### src/rtl/seg7_pkg.sv
// seg7_pkg: shared constants for the seven-segment scan decoder.
// Codes, active-low segment patterns (g..a) and tracker states.
package seg7_pkg;

  localparam logic [4:0] CODE_BLANK   = 5'h10;
  localparam logic [4:0] CODE_INVALID = 5'h1F;

  localparam logic [6:0] SEG_0     = 7'h40;
  localparam logic [6:0] SEG_1     = 7'h79;
  localparam logic [6:0] SEG_2     = 7'h24;
  localparam logic [6:0] SEG_3     = 7'h30;
  localparam logic [6:0] SEG_4     = 7'h19;
  localparam logic [6:0] SEG_5     = 7'h12;
  localparam logic [6:0] SEG_6     = 7'h02;
  localparam logic [6:0] SEG_7     = 7'h78;
  localparam logic [6:0] SEG_8     = 7'h00;
  localparam logic [6:0] SEG_9     = 7'h10;
  localparam logic [6:0] SEG_A     = 7'h08;
  localparam logic [6:0] SEG_B     = 7'h03;
  localparam logic [6:0] SEG_C     = 7'h46;
  localparam logic [6:0] SEG_D     = 7'h21;
  localparam logic [6:0] SEG_E     = 7'h06;
  localparam logic [6:0] SEG_F     = 7'h0E;
  localparam logic [6:0] SEG_BLANK = 7'h7F;

  typedef enum logic [1:0] {
    ST_IDLE,
    ST_TRACK,
    ST_HELD
  } trk_state_e;

endpackage

### src/rtl/seg7_pattern_decode.sv
// seg7_pattern_decode: active-low 7-bit segment pattern to 5-bit code.
// Ports: pat (g..a, active-low) in, code out (blank 10h, unknown 1Fh).
module seg7_pattern_decode
  import seg7_pkg::*;
(
  input  logic [6:0] pat,
  output logic [4:0] code
);

  always_comb begin
    code = CODE_INVALID;
    unique case (pat)
      SEG_0:     code = 5'h0;
      SEG_1:     code = 5'h1;
      SEG_2:     code = 5'h2;
      SEG_3:     code = 5'h3;
      SEG_4:     code = 5'h4;
      SEG_5:     code = 5'h5;
      SEG_6:     code = 5'h6;
      SEG_7:     code = 5'h7;
      SEG_8:     code = 5'h8;
      SEG_9:     code = 5'h9;
      SEG_A:     code = 5'hA;
      SEG_B:     code = 5'hB;
      SEG_C:     code = 5'hC;
      SEG_D:     code = 5'hD;
      SEG_E:     code = 5'hE;
      SEG_F:     code = 5'hF;
      SEG_BLANK: code = CODE_BLANK;
      default:   code = CODE_INVALID;
    endcase
  end

endmodule

### src/rtl/seg7_scan_decoder.sv
// seg7_scan_decoder: samples a multiplexed active-low 7-seg bus and
// publishes decoded digits/dp as atomic frames. Ports: clk, rst_n,
// seg_n, an_n in; digits, dp, frame_valid, err_pattern, err_anode out.
module seg7_scan_decoder
  import seg7_pkg::*;
#(
  parameter int NUM_DIGITS    = 4,
  parameter int STABLE_CYCLES = 4
) (
  input  logic                    clk,
  input  logic                    rst_n,
  input  logic [7:0]              seg_n,
  input  logic [NUM_DIGITS-1:0]   an_n,
  output logic [5*NUM_DIGITS-1:0] digits,
  output logic [NUM_DIGITS-1:0]   dp,
  output logic                    frame_valid,
  output logic                    err_pattern,
  output logic                    err_anode
);

  localparam int CW = $clog2(STABLE_CYCLES + 1);
  localparam int LW = $clog2(NUM_DIGITS + 1);
  localparam int IW = (NUM_DIGITS > 1) ? $clog2(NUM_DIGITS) : 1;

  logic [7:0]              seg_m, seg_s, held_seg;
  logic [NUM_DIGITS-1:0]   an_m, an_s, held_an;
  logic [LW-1:0]           low_cnt;
  logic [IW-1:0]           idx;
  logic                    one_hot, same;
  trk_state_e              state_q, state_d;
  logic [CW-1:0]           cnt_q, cnt_d;
  logic                    load, capture;
  logic [4:0]              code;
  logic [5*NUM_DIGITS-1:0] sh_code, sh_code_n;
  logic [NUM_DIGITS-1:0]   sh_dp, sh_dp_n;
  logic [NUM_DIGITS-1:0]   mask, mask_n;

  always_ff @(posedge clk or negedge rst_n) begin
    if (!rst_n) begin
      seg_m <= '1;
      seg_s <= '1;
      an_m  <= '1;
      an_s  <= '1;
    end else begin
      seg_m <= seg_n;
      seg_s <= seg_m;
      an_m  <= an_n;
      an_s  <= an_m;
    end
  end

  // Count low anodes; idx ends on the lowest active digit.
  always_comb begin
    low_cnt = '0;
    idx     = '0;
    for (int i = NUM_DIGITS - 1; i >= 0; i--) begin
      if (!an_s[i]) begin
        low_cnt = low_cnt + 1'b1;
        idx     = IW'(i);
      end
    end
  end

  assign one_hot   = (low_cnt == LW'(1));
  assign err_anode = (low_cnt > LW'(1));
  assign same      = (seg_s == held_seg) && (an_s == held_an);

  always_ff @(posedge clk or negedge rst_n) begin
    if (!rst_n) begin
      state_q <= ST_IDLE;
      cnt_q   <= '0;
    end else begin
      state_q <= state_d;
      cnt_q   <= cnt_d;
    end
  end

  always_comb begin
    state_d = state_q;
    cnt_d   = cnt_q;
    load    = 1'b0;
    unique case (state_q)
      ST_TRACK: begin
        if (same) begin
          cnt_d = cnt_q + 1'b1;
          if (cnt_q == CW'(STABLE_CYCLES - 1))
            state_d = ST_HELD;
        end else if (one_hot) begin
          cnt_d = CW'(1);
          load  = 1'b1;
        end else begin
          state_d = ST_IDLE;
          cnt_d   = '0;
        end
      end
      ST_HELD: begin
        if (!same) begin
          if (one_hot) begin
            state_d = ST_TRACK;
            cnt_d   = CW'(1);
            load    = 1'b1;
          end else begin
            state_d = ST_IDLE;
            cnt_d   = '0;
          end
        end
      end
      default: begin
        cnt_d = '0;
        if (one_hot) begin
          state_d = ST_TRACK;
          cnt_d   = CW'(1);
          load    = 1'b1;
        end
      end
    endcase
  end

  always_comb begin
    capture = (state_q == ST_TRACK) && same &&
              (cnt_q == CW'(STABLE_CYCLES - 1));
  end

  seg7_pattern_decode u_dec (
    .pat  (seg_s[6:0]),
    .code (code)
  );

  always_comb begin
    sh_code_n             = sh_code;
    sh_code_n[5*idx +: 5] = code;
    sh_dp_n               = sh_dp;
    sh_dp_n[idx]          = ~seg_s[7];
    mask_n                = mask;
    mask_n[idx]           = 1'b1;
  end

  always_ff @(posedge clk or negedge rst_n) begin
    if (!rst_n) begin
      held_seg    <= '1;
      held_an     <= '1;
      sh_code     <= {NUM_DIGITS{CODE_BLANK}};
      sh_dp       <= '0;
      mask        <= '0;
      digits      <= {NUM_DIGITS{CODE_BLANK}};
      dp          <= '0;
      frame_valid <= 1'b0;
      err_pattern <= 1'b0;
    end else begin
      frame_valid <= 1'b0;
      err_pattern <= 1'b0;
      if (load) begin
        held_seg <= seg_s;
        held_an  <= an_s;
      end
      if (capture) begin
        sh_code     <= sh_code_n;
        sh_dp       <= sh_dp_n;
        err_pattern <= (code == CODE_INVALID);
        // Last missing digit completes the frame atomically.
        if (&mask_n) begin
          digits      <= sh_code_n;
          dp          <= sh_dp_n;
          frame_valid <= 1'b1;
          mask        <= '0;
        end else begin
          mask <= mask_n;
        end
      end
    end
  end

endmodule

### config.mk
export PLATFORM = asap7
export DESIGN_NAME = seg7_scan_decoder
export DESIGN_NICKNAME = d
export VERILOG_FILES = /design/src/rtl/seg7_pkg.sv /design/src/rtl/seg7_pattern_decode.sv /design/src/rtl/seg7_scan_decoder.sv
export SDC_FILE = /design/constraint.sdc
export NUM_CORES = 1
export LEC_CHECK = 0
export BUFFER_PORTS_ARGS = -buffer_cell BUFx2_ASAP7_75t_R
export CORE_ASPECT_RATIO = 1.25
export CORE_MARGIN = 1.2
export CORE_UTILIZATION = 35
export CORNER = TC
export CTS_CLUSTER_SIZE = 12
export DETAILED_ROUTE_END_ITERATION = 6
export SETUP_SLACK_MARGIN = 2.0
export SYNTH_ARGS = -nofsm -noshare
export SYNTH_HDL_FRONTEND = slang
export SYNTH_SLANG_ARGS = --single-unit
### constraint.sdc
# times in ps, capacitances in fF
create_clock -name clk -period 680 [get_ports clk]
set_input_delay 68 -clock clk [delete_from_list [all_inputs] [get_ports clk]]
set_output_delay 68 -clock clk [all_outputs]
set_load 2 [all_outputs]
== After elaboration in Yosys (flattened, before gate mapping) ==
Index checks and enable logic that the tools add are counted.

* Flip-flop bits (word level): 95
* Word-level logic and storage cells: 95

* Multiplexer cells: 31
* $lt $le $gt $ge: 3
* $mul: 1
* Equal/unequal tests: 26
* Bitwise operators: 2
* Reductions and logical operators: 10
* Shift operators: 2
* Add/sub/neg operators: 5

{| class="wikitable"
|+ Operator list
! kind !! number
|-
| $pmux W5 S17 || 1
|-
| $eq A7 B7 Y1 const B || 5
|-
| $neg A5 Y34 || 1
|-
| $shift A5 B34 Y20 const A || 1
|-
| $shiftx A5 B34 Y20 || 1
|-
| $eq A7 B5 Y1 const B || 3
|-
| $eq A7 B6 Y1 const B || 3
|-
| $bwmux W20 || 1
|-
| $mux W2 || 9
|-
| $mux W3 || 5
|-
| $eq A7 B2 Y1 const B || 2
|-
| $eq A7 B4 Y1 const B || 2
|-
| $add A3 B1 Y3 const B || 4
|-
| $mux W1 || 10
|-
| $eq A8 B8 Y1 || 1
|-
| $reduce_and A4 Y1 || 2
|-
| $eq A7 B3 Y1 const B || 1
|-
| $logic_not A7 Y1 || 1
|-
| $ne A3 B3 Y1 const B || 2
|-
| $pmux W3 S2 || 1
|-
| $eq A5 B5 Y1 const B || 1
|-
| $mul A3 B2 Y5 const A || 1
|-
| $reduce_and A5 Y1 || 1
|-
| $bwmux W4 || 1
|-
| 17 further kinds || 20
|}

== Logic depth before layout (Yosys ltp) ==
Gate-level depths: netlist of run 1.

* Depth in word-level cells: 12
* Mapped depth: 9
* Depth with buffers taken out: 7

== Cells and area by module ==
Synthesis of run 1 repeated with hierarchy kept, for this count alone.

* Cells, all modules: 482
* Area total of the unflattened synthesis: 72.973 um^2

{| class="wikitable"
|+ Modules (own cells, without submodules)
! module !! area each (um^2) !! sequential area each (um^2) !! times used !! cells each
|-
| seg7_scan_decoder || 66.893 || 36.013 || 1 || 426
|-
| seg7_pattern_decode || 6.080 || 0.000 || 1 || 56
|}

== Least setup slack after synthesis of run 1 ==
No wires, ideal clock.

* Path type: register to register
* From: reg state_q[0]
* To: reg digits[3]
* Clock period less this slack: 340.6 ps
* Slack: 339.4 ps
* Data arrival time: 321.7 ps
* Cell stages (with the launch flop): 9
* Library setup time: 18.9 ps
* Path through: DFFASRHQNx1 > INVx1 > NAND2x1 > OR4x1 > OR3x2 > BUFx3 > BUFx3 > AOI21x1 > AO22x2

* Longest elaborated chain between the ends: 4

{| class="wikitable"
|+ Ends and longest elaborated chain
! item !! RTL line !! text
|-
| start: declaration || seg7_scan_decoder.sv:30 || <nowiki>trk_state_e state_q, state_d;</nowiki>
|-
| start signal: assignment || seg7_scan_decoder.sv:73 || <nowiki>state_q <= state_d;</nowiki>
|-
| $eq A2 B1 Y1 || seg7_scan_decoder.sv:120 || <nowiki>capture = (state_q == ST_TRACK) && same &&</nowiki>
|-
| $logic_and A1 B1 Y1 (2 in series) || seg7_scan_decoder.sv:120 ||
|-
| $reduce_and A5 Y1 (no line) || -- ||
|-
| end signal: assignment || seg7_scan_decoder.sv:145 || <nowiki>digits <= {NUM_DIGITS{CODE_BLANK}};</nowiki>
|-
| end signal: assignment || seg7_scan_decoder.sv:162 || <nowiki>digits <= sh_code_n;</nowiki>
|-
| end: declaration || seg7_scan_decoder.sv:14 || <nowiki>output logic [5*NUM_DIGITS-1:0] digits,</nowiki>
|}

No other way between the ends.
A chain may end at the register's enable or synchronous reset.

== Worst setup path after layout of run 1 ==
* From: reg seg_s[0]
* To: reg digits[12]

* Longest elaborated chain between the ends: 5

{| class="wikitable"
|+ Ends and longest elaborated chain
! item !! RTL line !! text
|-
| start: declaration || seg7_scan_decoder.sv:25 || <nowiki>logic [7:0] seg_m, seg_s, held_seg;</nowiki>
|-
| start signal: assignment || seg7_scan_decoder.sv:46 || <nowiki>seg_s <= seg_m;</nowiki>
|-
| parallel branches: the longest is 5 deep, another holds $shiftx A5 B34 Y20 || -- ||
|}

Parallel ways; which one is timed is not known.

==> results of run 1 <==
==> layout make-up <==
| type | instances | area [um2] | area share |
|---|---|---|---|
| repair buffers | 54 | 3.980 | 0.04839 |
| tie cells | 95 | 4.155 | 0.05051 |
| inverters | 71 | 3.135 | 0.03811 |
| flip-flops and latches | 95 | 36.01 | 0.4378 |
| clock inverters | 4 | 0.3353 | 0.004077 |
| well taps | 116 | 3.383 | 0.04112 |
| clock buffers | 12 | 1.443 | 0.01755 |
| multi-input cells | 283 | 29.82 | 0.3625 |
==> cell families after synthesis <==
family,share of synthesized area
AOI/OAI and AO/OA,0.1867
xor gates and xnor gates,0.03370
adders and majority gates,0.001838
buffers and inverters,0.07721
DFF,0.5045
other,0.0006127
and+or+nand+nor,0.1955
==> routing by layer <==
layer / wire (um) / global-route usage / vias up
M7: 0 / 0 / -
M6: 0 / 0 / 0
M5: 27 / 0.01820 / 0
M4: 83 / 0.01476 / 28
M3: 707 / 0.1270 / 177
M2: 503 / 0.1310 / 2683
M1: - / - / 1753
==> report_power, final <==
part	total, uW	leakage (uW)	internal [uW]	switching, uW
Combinational	39.5	0.0396	17.7	21.8
Sequential	123	0.0149	115	8.35
Clock	97.2	0.00217	41.4	55.7
Total	260	0.0567	174	85.9
==> layout by cell type (no fill, tap or decap), drive strengths merged, types with 4 or more instances in the layout <==
master / instances
OAI21: 5
OR4: 4
XNOR2: 14
AND4: 11
AND2: 23
TIEHI: 95
BUF: 66
OA21: 33
OR3: 32
OR2: 6
AO21: 13
NAND2: 45
INV: 75
NAND3: 4
AO22: 5
AND3: 10
AOI21: 30
NOR2: 10
OA211: 17
DFFASRHQN: 95
==> synth_stat cells (all sizes together) (2+ instances only) <==
library cell,number,area [um2]
AND2,23,2.012
AND3,10,0.8748
AND4,11,1.123
AND5,3,0.3499
AO21,13,1.137
AO22,5,0.6707
AO221,3,0.4374
AO32,2,0.2333
AOI21,30,3.499
AOI211,3,0.5249
BUF,25,2.377
DFFASRHQN,95,36.01
INV,71,3.135
NAND2,45,3.937
NAND3,4,0.6415
NOR2,10,0.8748
OA21,33,3.368
OA211,17,1.983
OAI21,5,0.5832
OAI22,2,0.2916
OR2,6,0.5249
OR3,32,2.814
OR4,4,0.4082
OR5,2,0.2333
XNOR2,14,2.245
==> registers in the layout, summed over array words and instances, names as in the netlist <==
register / count
cnt_q: 3
err_pattern: 1
an_m: 4
held_seg: 8
sh_code: 20
state_q: 2
sh_dp: 4
seg_m: 8
seg_s: 8
held_an: 4
digits: 20
dp: 4
frame_valid: 1
mask: 4
an_s: 4
==> critical path, delay by kind of cell (launching register included) <==
family | cells | cell delay (ps)
simple gates | 4 | 183
flops | 1 | 107
buf+inv | 1 | 48
xor+xnor | 1 | 43
compound gates | 1 | 37
==> stage by stage <==
| step | utilization | total power (uW) |
|---|---|---|
| floorplan | - | 157.4 |
| global route | 0.4139 | 269.9 |
| global placement | 0.4006 | 164.4 |
| finish | 0.4139 | 259.7 |
| CTS | 0.4139 | 261.5 |
| detailed placement | 0.4006 | 165.1 |
==> worst min path at each step <==
stage	from	end	slack, ps	cells past startpoint
2_1_floorplan	rst_n	an_m[0]	41	0
3_3_place_gp	seg_m[5]	seg_s[5]	47	1
3_5_place_dp	seg_m[6]	seg_s[6]	47	1
4_1_cts	an_n[2]	an_m[2]	13	2
5_1_grt	an_n[0]	an_m[0]	10	2
6_report	an_n[3]	an_m[3]	15	2
==> impl_metrics.csv, run 1 <==
group,metric,value,unit
floorplan,core,198.7,um2
clock_network,cts_tree,"done",
sta,setup_ws,230.1,ps
sta,fmaxAchievable,2223,MHz
sta,final_max_slew_viol_count,0,
finish,nNetsFinal,623,
finish,syn2layout_area_growth,15.24,%
synth,async_flop_share,1.000,
global_route,overflow,0,
sta,hold_viol_final,0,
critical_path,r2r_slack,230,ps
placement,hpwl,943.3,um
routing,drc,0,
floorplan,fp.dieW,15.17,um
synth,synth_warnings,1,
floorplan,die-area,278.7,um2
placement,io_buffers,40,
critical_path,crit_required,741,ps
critical_path,path_class,"register to register",
global_route,grt_pass1_wl,2.172,mm
clock_network,clockBufferDepth,2,
synth,syn_avg_cell_area,0.1503,um2
sta,skew,4.958,ps
sta,slew_headroom,0.3107,
placement,dp_slack,244.2,ps
floorplan,die-height,18.37,um
sta,tns,0,ps
global_route,grt_pass1_vias,4391,
routing,vias_per_cell,6.358,
finish,drive_gt1_frac,0.2769,
routing,drt_iter0_markers,183,
finish,fillCellCount,993,
critical_path,cp_slowest_cell,"DFFASRHQNx1",
critical_path,r2r-start,"seg_s[0]",
pwr,p_leak,0.05667,uW
placement,place.gp.congestion,0.5531,
clock_network,cts_hold_buf,12,
run,drv_cap,0,
clock_network,cts_root_buffer,"BUFx4",
sta,hold-worst-slack,14.97,ps
critical_path,start_kind,"register",
floorplan,io_pins,41,
sta,timing.final.crit_share,0.6616,
critical_path,cp-startpoint,"seg_s[0]",
worst_hold_path,hp-class,"input port to register",
floorplan,initial_core_util,0.3592,
routing,drtAntennaViolNets,0,
sta,period_needed,449.9,ps
pwr,vdd_drop_max,1099,uV
pwr,p_per_area,3157,nW/um2
critical_path,r2r_cells,7,
global_route,grtUsageTotal,0.05974,
critical_path,cp-end-kind,"register",
clock_network,post_cts_resized,0,
status,status,"finished, final reports clean",
clock_network,numCtsBuffers,9,
critical_path,critPathMaxStageDelay,107,ps
placement,dp_cells,702,
synth,synth-seq-area-share,0.5045,
routing,first_pass_iters,4,
critical_path,path_cells,"XNOR2x2, AND4x1, NAND3x1, OR3x2, BUFx3, OR3x1, OA211x2",
synth,syn-cell-area,71.38,um2
floorplan,rows,58,
sta,setup_viol_count_final,0,
clock_network,clk_latency,66,ps
clock_network,clock-sinks,95,
critical_path,critPathMaxFanout,39,
clock_network,cts_setup_buffers,0,
critical_path,critical_path_arrival,511,ps
routing,wl_per_cell,1.810,um
critical_path,reg2reg_to,"digits[12]",
synth,ys_ff_latch,95,
finish,stdcell_area,82.26,um2
finish,final_cells,730,
sta,rsz0062_at_grt,"false",
finish,diodes,0,
clock_network,cts_max_level,3,
placement,place_area,79.61,um2
global_route,grt_max_degree,62,
synth,syn_inst,475,
critical_path,critPathCapture,"digits[12]",
sta,tightest_slew,220.6,ps
routing,vias,4641,
clock_network,path_clk_slew,28,ps
synth,yosysUniqueCellTypes,39,
synth,synth_ff_type,"DFFASRHQNx1",
routing,wirelength,1.321,mm
Power figures use the tool's default switching activity.
==> inputs of run 2 (changes only) <==
- clock period: 680 -> 385 ps (I/O delays scaled with it)
==> impl_metrics.csv, run 2 (synthesis results as in run 1) <==
group,metric,value,unit
global_route,grt_pass1_wl,2.207,mm
critical_path,crit_required,446,ps
routing,route.m4.wl,89,um
routing,maxUsedRoutingLayer,"M5",
finish,nNetsFinal,661,
sta,skew,5.365,ps
sta,rsz0062_at_grt,"false",
critical_path,critical_path.most_common_cell,"OR3x1",
finish,multiInputGateArea,29.82,um2
floorplan,io_pins,41,
finish,diodes,0,
critical_path,critical_path_arrival,437,ps
routing,wirelength,1.342,mm
floorplan,die-area,278.7,um2
placement,hpwl,998.6,um
routing,dr_wl_m3,728,um
placement,io_buffers,40,
routing,vias_per_cell,6.199,
status,status,"finished, final reports clean",
pwr,p_leak,0.06073,uW
sta,setup_viol_count_final,0,
floorplan,rows,58,
routing,drc,0,
finish,drive_gt1_frac,0.3180,
clock_network,cts_root_buffer,"BUFx4",
sta,tns,0,ps
critical_path,critPathMaxStageDelay,90,ps
critical_path,cp_slowest_cell,"DFFASRHQNx1",
floorplan,core,198.7,um2
clock_network,cts_setup_buffers,0,
clock_network,numCtsBuffers,9,
critical_path,path_cells,"OR3x1, OA21x2, OR4x1, OR3x2, BUFx10, OR3x1, OA211x2",
floorplan,fp.dieW,15.17,um
pwr,vdd_drop_max,1597,uV
routing,vias,4755,
run,drv_cap,0,
placement,place.gp.congestion,0.5655,
critical_path,critical_path.top_delay_family,"simple AND/OR/NAND/NOR gates",
clock_network,clk_latency,66,ps
routing,wl_m2,490,um
sta,tightest_slew,211.2,ps
finish,reg_top3,"digits: 20 flops, sh_code: 20 flops",
sta,period_needed,376.3,ps
worst_hold_path,hp-class,"input port to register",
finish,most-common-layout-cells,"95 x DFFASRHQNx1, 95 x TIEHIx1, 73 x BUFx2",
global_route,grt_pass1_vias,4535,
clock_network,clockBufferDepth,2,
floorplan,initial_core_util,0.3592,
sta,final_max_slew_viol_count,0,
pwr,p_per_area,5195,nW/um2
finish,syn2layout_area_growth,19.36,%
global_route,grt_max_degree,42,
routing,drt_iter0_markers,126,
critical_path,worstPathBufferInverterCount,1,
routing,wl_per_cell,1.750,um
critical_path,start_kind,"register",
finish,fillCellCount,1046,
clock_network,cts_tree,"done",
finish,register_area,36.01,um2
critical_path,cp-end-kind,"register",
floorplan,die-height,18.37,um
critical_path,path_class,"register to register",
global_route,overflow,0,
routing,first_pass_iters,4,
clock_network,cts_max_level,3,
routing,drtAntennaViolNets,0,
sta,slew_headroom,0.3401,
finish,final_cells,767,
placement,dp_cells,721,
critical_path,critPathMaxFanout,39,
clock_network,path_clk_slew,25,ps
clock_network,post_cts_resized,0,
sta,fmaxAchievable,2657,MHz
global_route,grtUsageTotal,0.06079,
sta,timing.final.crit_share,0.9775,
clock_network,cts_hold_buf,25,
clock_network,clock-sinks,95,
sta,hold_viol_final,0,
## run 2: layer usage
metal  GRT usage  vias to the layer above
M1             -                     1828
M2        0.1239                     2688
M3        0.1349                      211
M4       0.01518                       28
M5       0.02094                        0
M6             0                        0
M7             0                        -
## run 2: worst paths after layout
kind                       slack (ps)  depth (start not counted)          end      from
setup / recovery                    9                          7   digits[10]   an_s[1]
min in group asynchronous          18                          2  err_pattern     rst_n
hold reg to reg                    42                          1     seg_s[2]  seg_m[2]
max in group asynchronous         272                          2   held_an[3]     rst_n
setup reg to reg                    9                          7   digits[10]   an_s[1]
hold / removal                      5                          3     seg_m[6]  seg_n[6]
## run 2: worst min-delay path: stages
cell   delay [ps]
BUFx2          15
BUFx2          17
BUFx2          17
## run 2: area by class of cell
| type | instances | share of cell area |
|---|---|---|
| Inverter | 71 | 0.03679 |
| Multi-Input combinational cell | 283 | 0.3499 |
| Clock inverter | 3 | 0.002909 |
| Timing Repair Buffer | 92 | 0.08590 |
| Tap cell | 116 | 0.03970 |
| Sequential cell | 95 | 0.4227 |
| Clock buffer | 12 | 0.01335 |
| Tie cell | 95 | 0.04877 |
## run 2: where the power goes
group	leakage, uW	internal [uW]	total (uW)	switching (uW)
clock	0.00156	53.6	147	93.7
sequential	0.0149	203	213	10.6
combinational	0.0443	37.0	82.2	45.1
## run 2: per-stage QoR
stage,util,power [uW],setup WS (ps),hold slack (ps),area (um2)
2_1_floorplan,-,278.0,44.39,11.83,75.50
3_3_place_gp,0.4104,295.5,26.48,43.89,81.56
3_5_place_dp,0.4104,296.4,21.22,43.98,81.56
4_1_cts,0.4266,445.3,22.48,0.2889,84.77
5_1_grt,0.4288,460.0,8.811,0.08021,85.21
6_report,0.4288,442.7,8.658,4.727,85.21
==> inputs of run 3 (changes only) <==
- HOLD_SLACK_MARGIN: not set -> 8.0
==> impl_metrics.csv, run 3 (synthesis results as in run 1) <==
group,metric,value,unit
global_route,grtUsageTotal,0.06140,
critical_path,path_class,"register to register",
routing,vias,4765,
sta,tightest_slew,203.1,ps
clock_network,numCtsBuffers,9,
global_route,top_usage_layer,"M3",
clock_network,clk_latency,66,ps
clock_network,cts_root_buffer,"BUFx4",
clock_network,post_cts_resized,0,
critical_path,start_kind,"register",
routing,drt_iter0_markers,126,
sta,hold_viol_final,0,
critical_path,critical_path_arrival,436,ps
critical_path,worstPathBufferInverterCount,1,
routing,drc,0,
pwr,seqPwrFrac,0.481,
floorplan,initial_core_util,0.3592,
clock_network,cts_max_level,3,
pwr,vdd_drop_max,1591,uV
sta,tns,0,ps
floorplan,io_pins,41,
routing,wl_per_cell,1.741,um
routing,drtAntennaViolNets,0,
critical_path,critPathMaxStageDelay,90,ps
global_route,grt_pass1_wl,2.228,mm
global_route,grt_max_degree,42,
sta,rsz0062_at_grt,"false",
worst_hold_path,hp-class,"input port to async pin",
critical_path,critical_path.top_delay_family,"simple AND/OR/NAND/NOR gates",
run,drv_cap,0,
routing,vias_per_cell,6.164,
critical_path,cp_slowest_cell,"DFFASRHQNx1",
finish,most-common-layout-cells,"95 x DFFASRHQNx1, 95 x TIEHIx1, 79 x BUFx2",
routing,wirelength,1.346,mm
clock_network,cts_tree,"done",
routing,first_pass_iters,4,
placement,place.gp.congestion,0.5655,
global_route,grt_util_m4,0.01490,
sta,timing.final.crit_share,0.9736,
finish,syn2layout_area_growth,19.97,%
clock_network,path_clk_slew,27,ps
status,status,"finished, final reports clean",
finish,diodes,0,
sta,fmaxAchievable,2668,MHz
pwr,p_per_area,5179,nW/um2
critical_path,crit_required,446,ps
sta,period_needed,374.8,ps
finish,nNetsFinal,667,
critical_path,cp-end-kind,"register",
sta,hold-worst-slack,18.77,ps
floorplan,die-height,18.37,um
critical_path,path_cells,"OR3x1, OA21x2, OR4x1, OR3x2, BUFx10, OR3x1, OA211x2",
critical_path,critPathMaxFanout,39,
pwr,p_leak,0.06114,uW
global_route,grtUsagem3,0.1369,
clock_network,clock-sinks,95,
pwr,p_int,293.9,uW
sta,slew_headroom,0.3654,
pwr,netSwitchingPower,149.5,uW
pwr,clkPwrFrac,0.332,
clock_network,clockBufferDepth,2,
placement,place_area,81.56,um2
floorplan,fp.dieW,15.17,um
sta,setup_viol_count_final,0,
floorplan,rows,58,
finish,stdcell_area,85.64,um2
floorplan,die-area,278.7,um2
global_route,grt_use_m2,0.1250,
finish,drive_gt1_frac,0.3242,
finish,fillCellCount,1041,
finish,reg_top3,"digits: 20 flops, sh_code: 20 flops",
global_route,overflow,0,
pwr,combinationalPowerShare,0.188,
pwr,switching_share,0.3371,
floorplan,core,198.7,um2
critical_path,critical_path.most_common_cell,"OR3x1",
placement,hpwl,998.6,um
placement,io_buffers,40,
sta,final_max_slew_viol_count,0,
global_route,grt_pass1_vias,4597,
sta,skew,5.335,ps
## run 3: through the flow
stage | total power (uW) | instances | util | worst slack [ps]
after detailed placement | 296.4 | 721 | 0.4104 | 21.22
after floorplan | 278.0 | 569 | - | 44.39
final | 443.5 | 773 | 0.4310 | 10.18
after CTS | 447.3 | 773 | 0.4310 | 22.48
after global placement | 295.5 | 721 | 0.4104 | 26.48
after global routing | 461.3 | 773 | 0.4310 | 8.811
## run 3: timing repair
action                    CTS  global route
setup buffers               0             0
hold endpoints to repair   13             0
hold buffers               37             0
## run 3: final timing paths
path / startpoint / endpoint / slack [ps] / depth (start not counted)
min: rst_n / err_pattern / 19 / 2
min reg2reg: seg_m[2] / seg_s[2] / 43 / 1
min in group clk: an_n[2] / an_m[2] / 21 / 4
max in group asynchronous: rst_n / sh_code[9] / 274 / 3
max: an_s[1] / digits[10] / 10 / 7
max reg2reg: an_s[1] / digits[10] / 10 / 7
## run 3: power groups by stage
stage	Sequential (uW)	Combinational, uW	Clock [uW]
after floorplan	218	60.2	0
after CTS	213	83.2	151
final	213	83.2	147
after global routing	214	87.7	160
after detailed placement	220	76.9	0
after global placement	219	76.4	0
## run 3: cell type report
cell class / count / area (um2) / area share
flip-flops and latches: 95 / 36.01 / 0.4205
multi-input cells: 283 / 29.82 / 0.3481
repair buffers: 98 / 7.757 / 0.09057
tie cells: 95 / 4.155 / 0.04852
well taps: 116 / 3.383 / 0.03950
inverters: 71 / 3.135 / 0.03660
clock inverters: 3 / 0.2479 / 0.002894
clock buffers: 12 / 1.137 / 0.01328
## run 3: routing by layer
| metal | up-vias | wire length, um | share of wire |
|---|---|---|---|
| M2 | 2675 | 491 | 0.36 |
| M1 | 1840 | - | - |
| M6 | 0 | 0 | 0 |
| M7 | - | 0 | 0 |
| M3 | 222 | 731 | 0.54 |
| M4 | 28 | 88 | 0.065 |
| M5 | 0 | 35 | 0.026 |
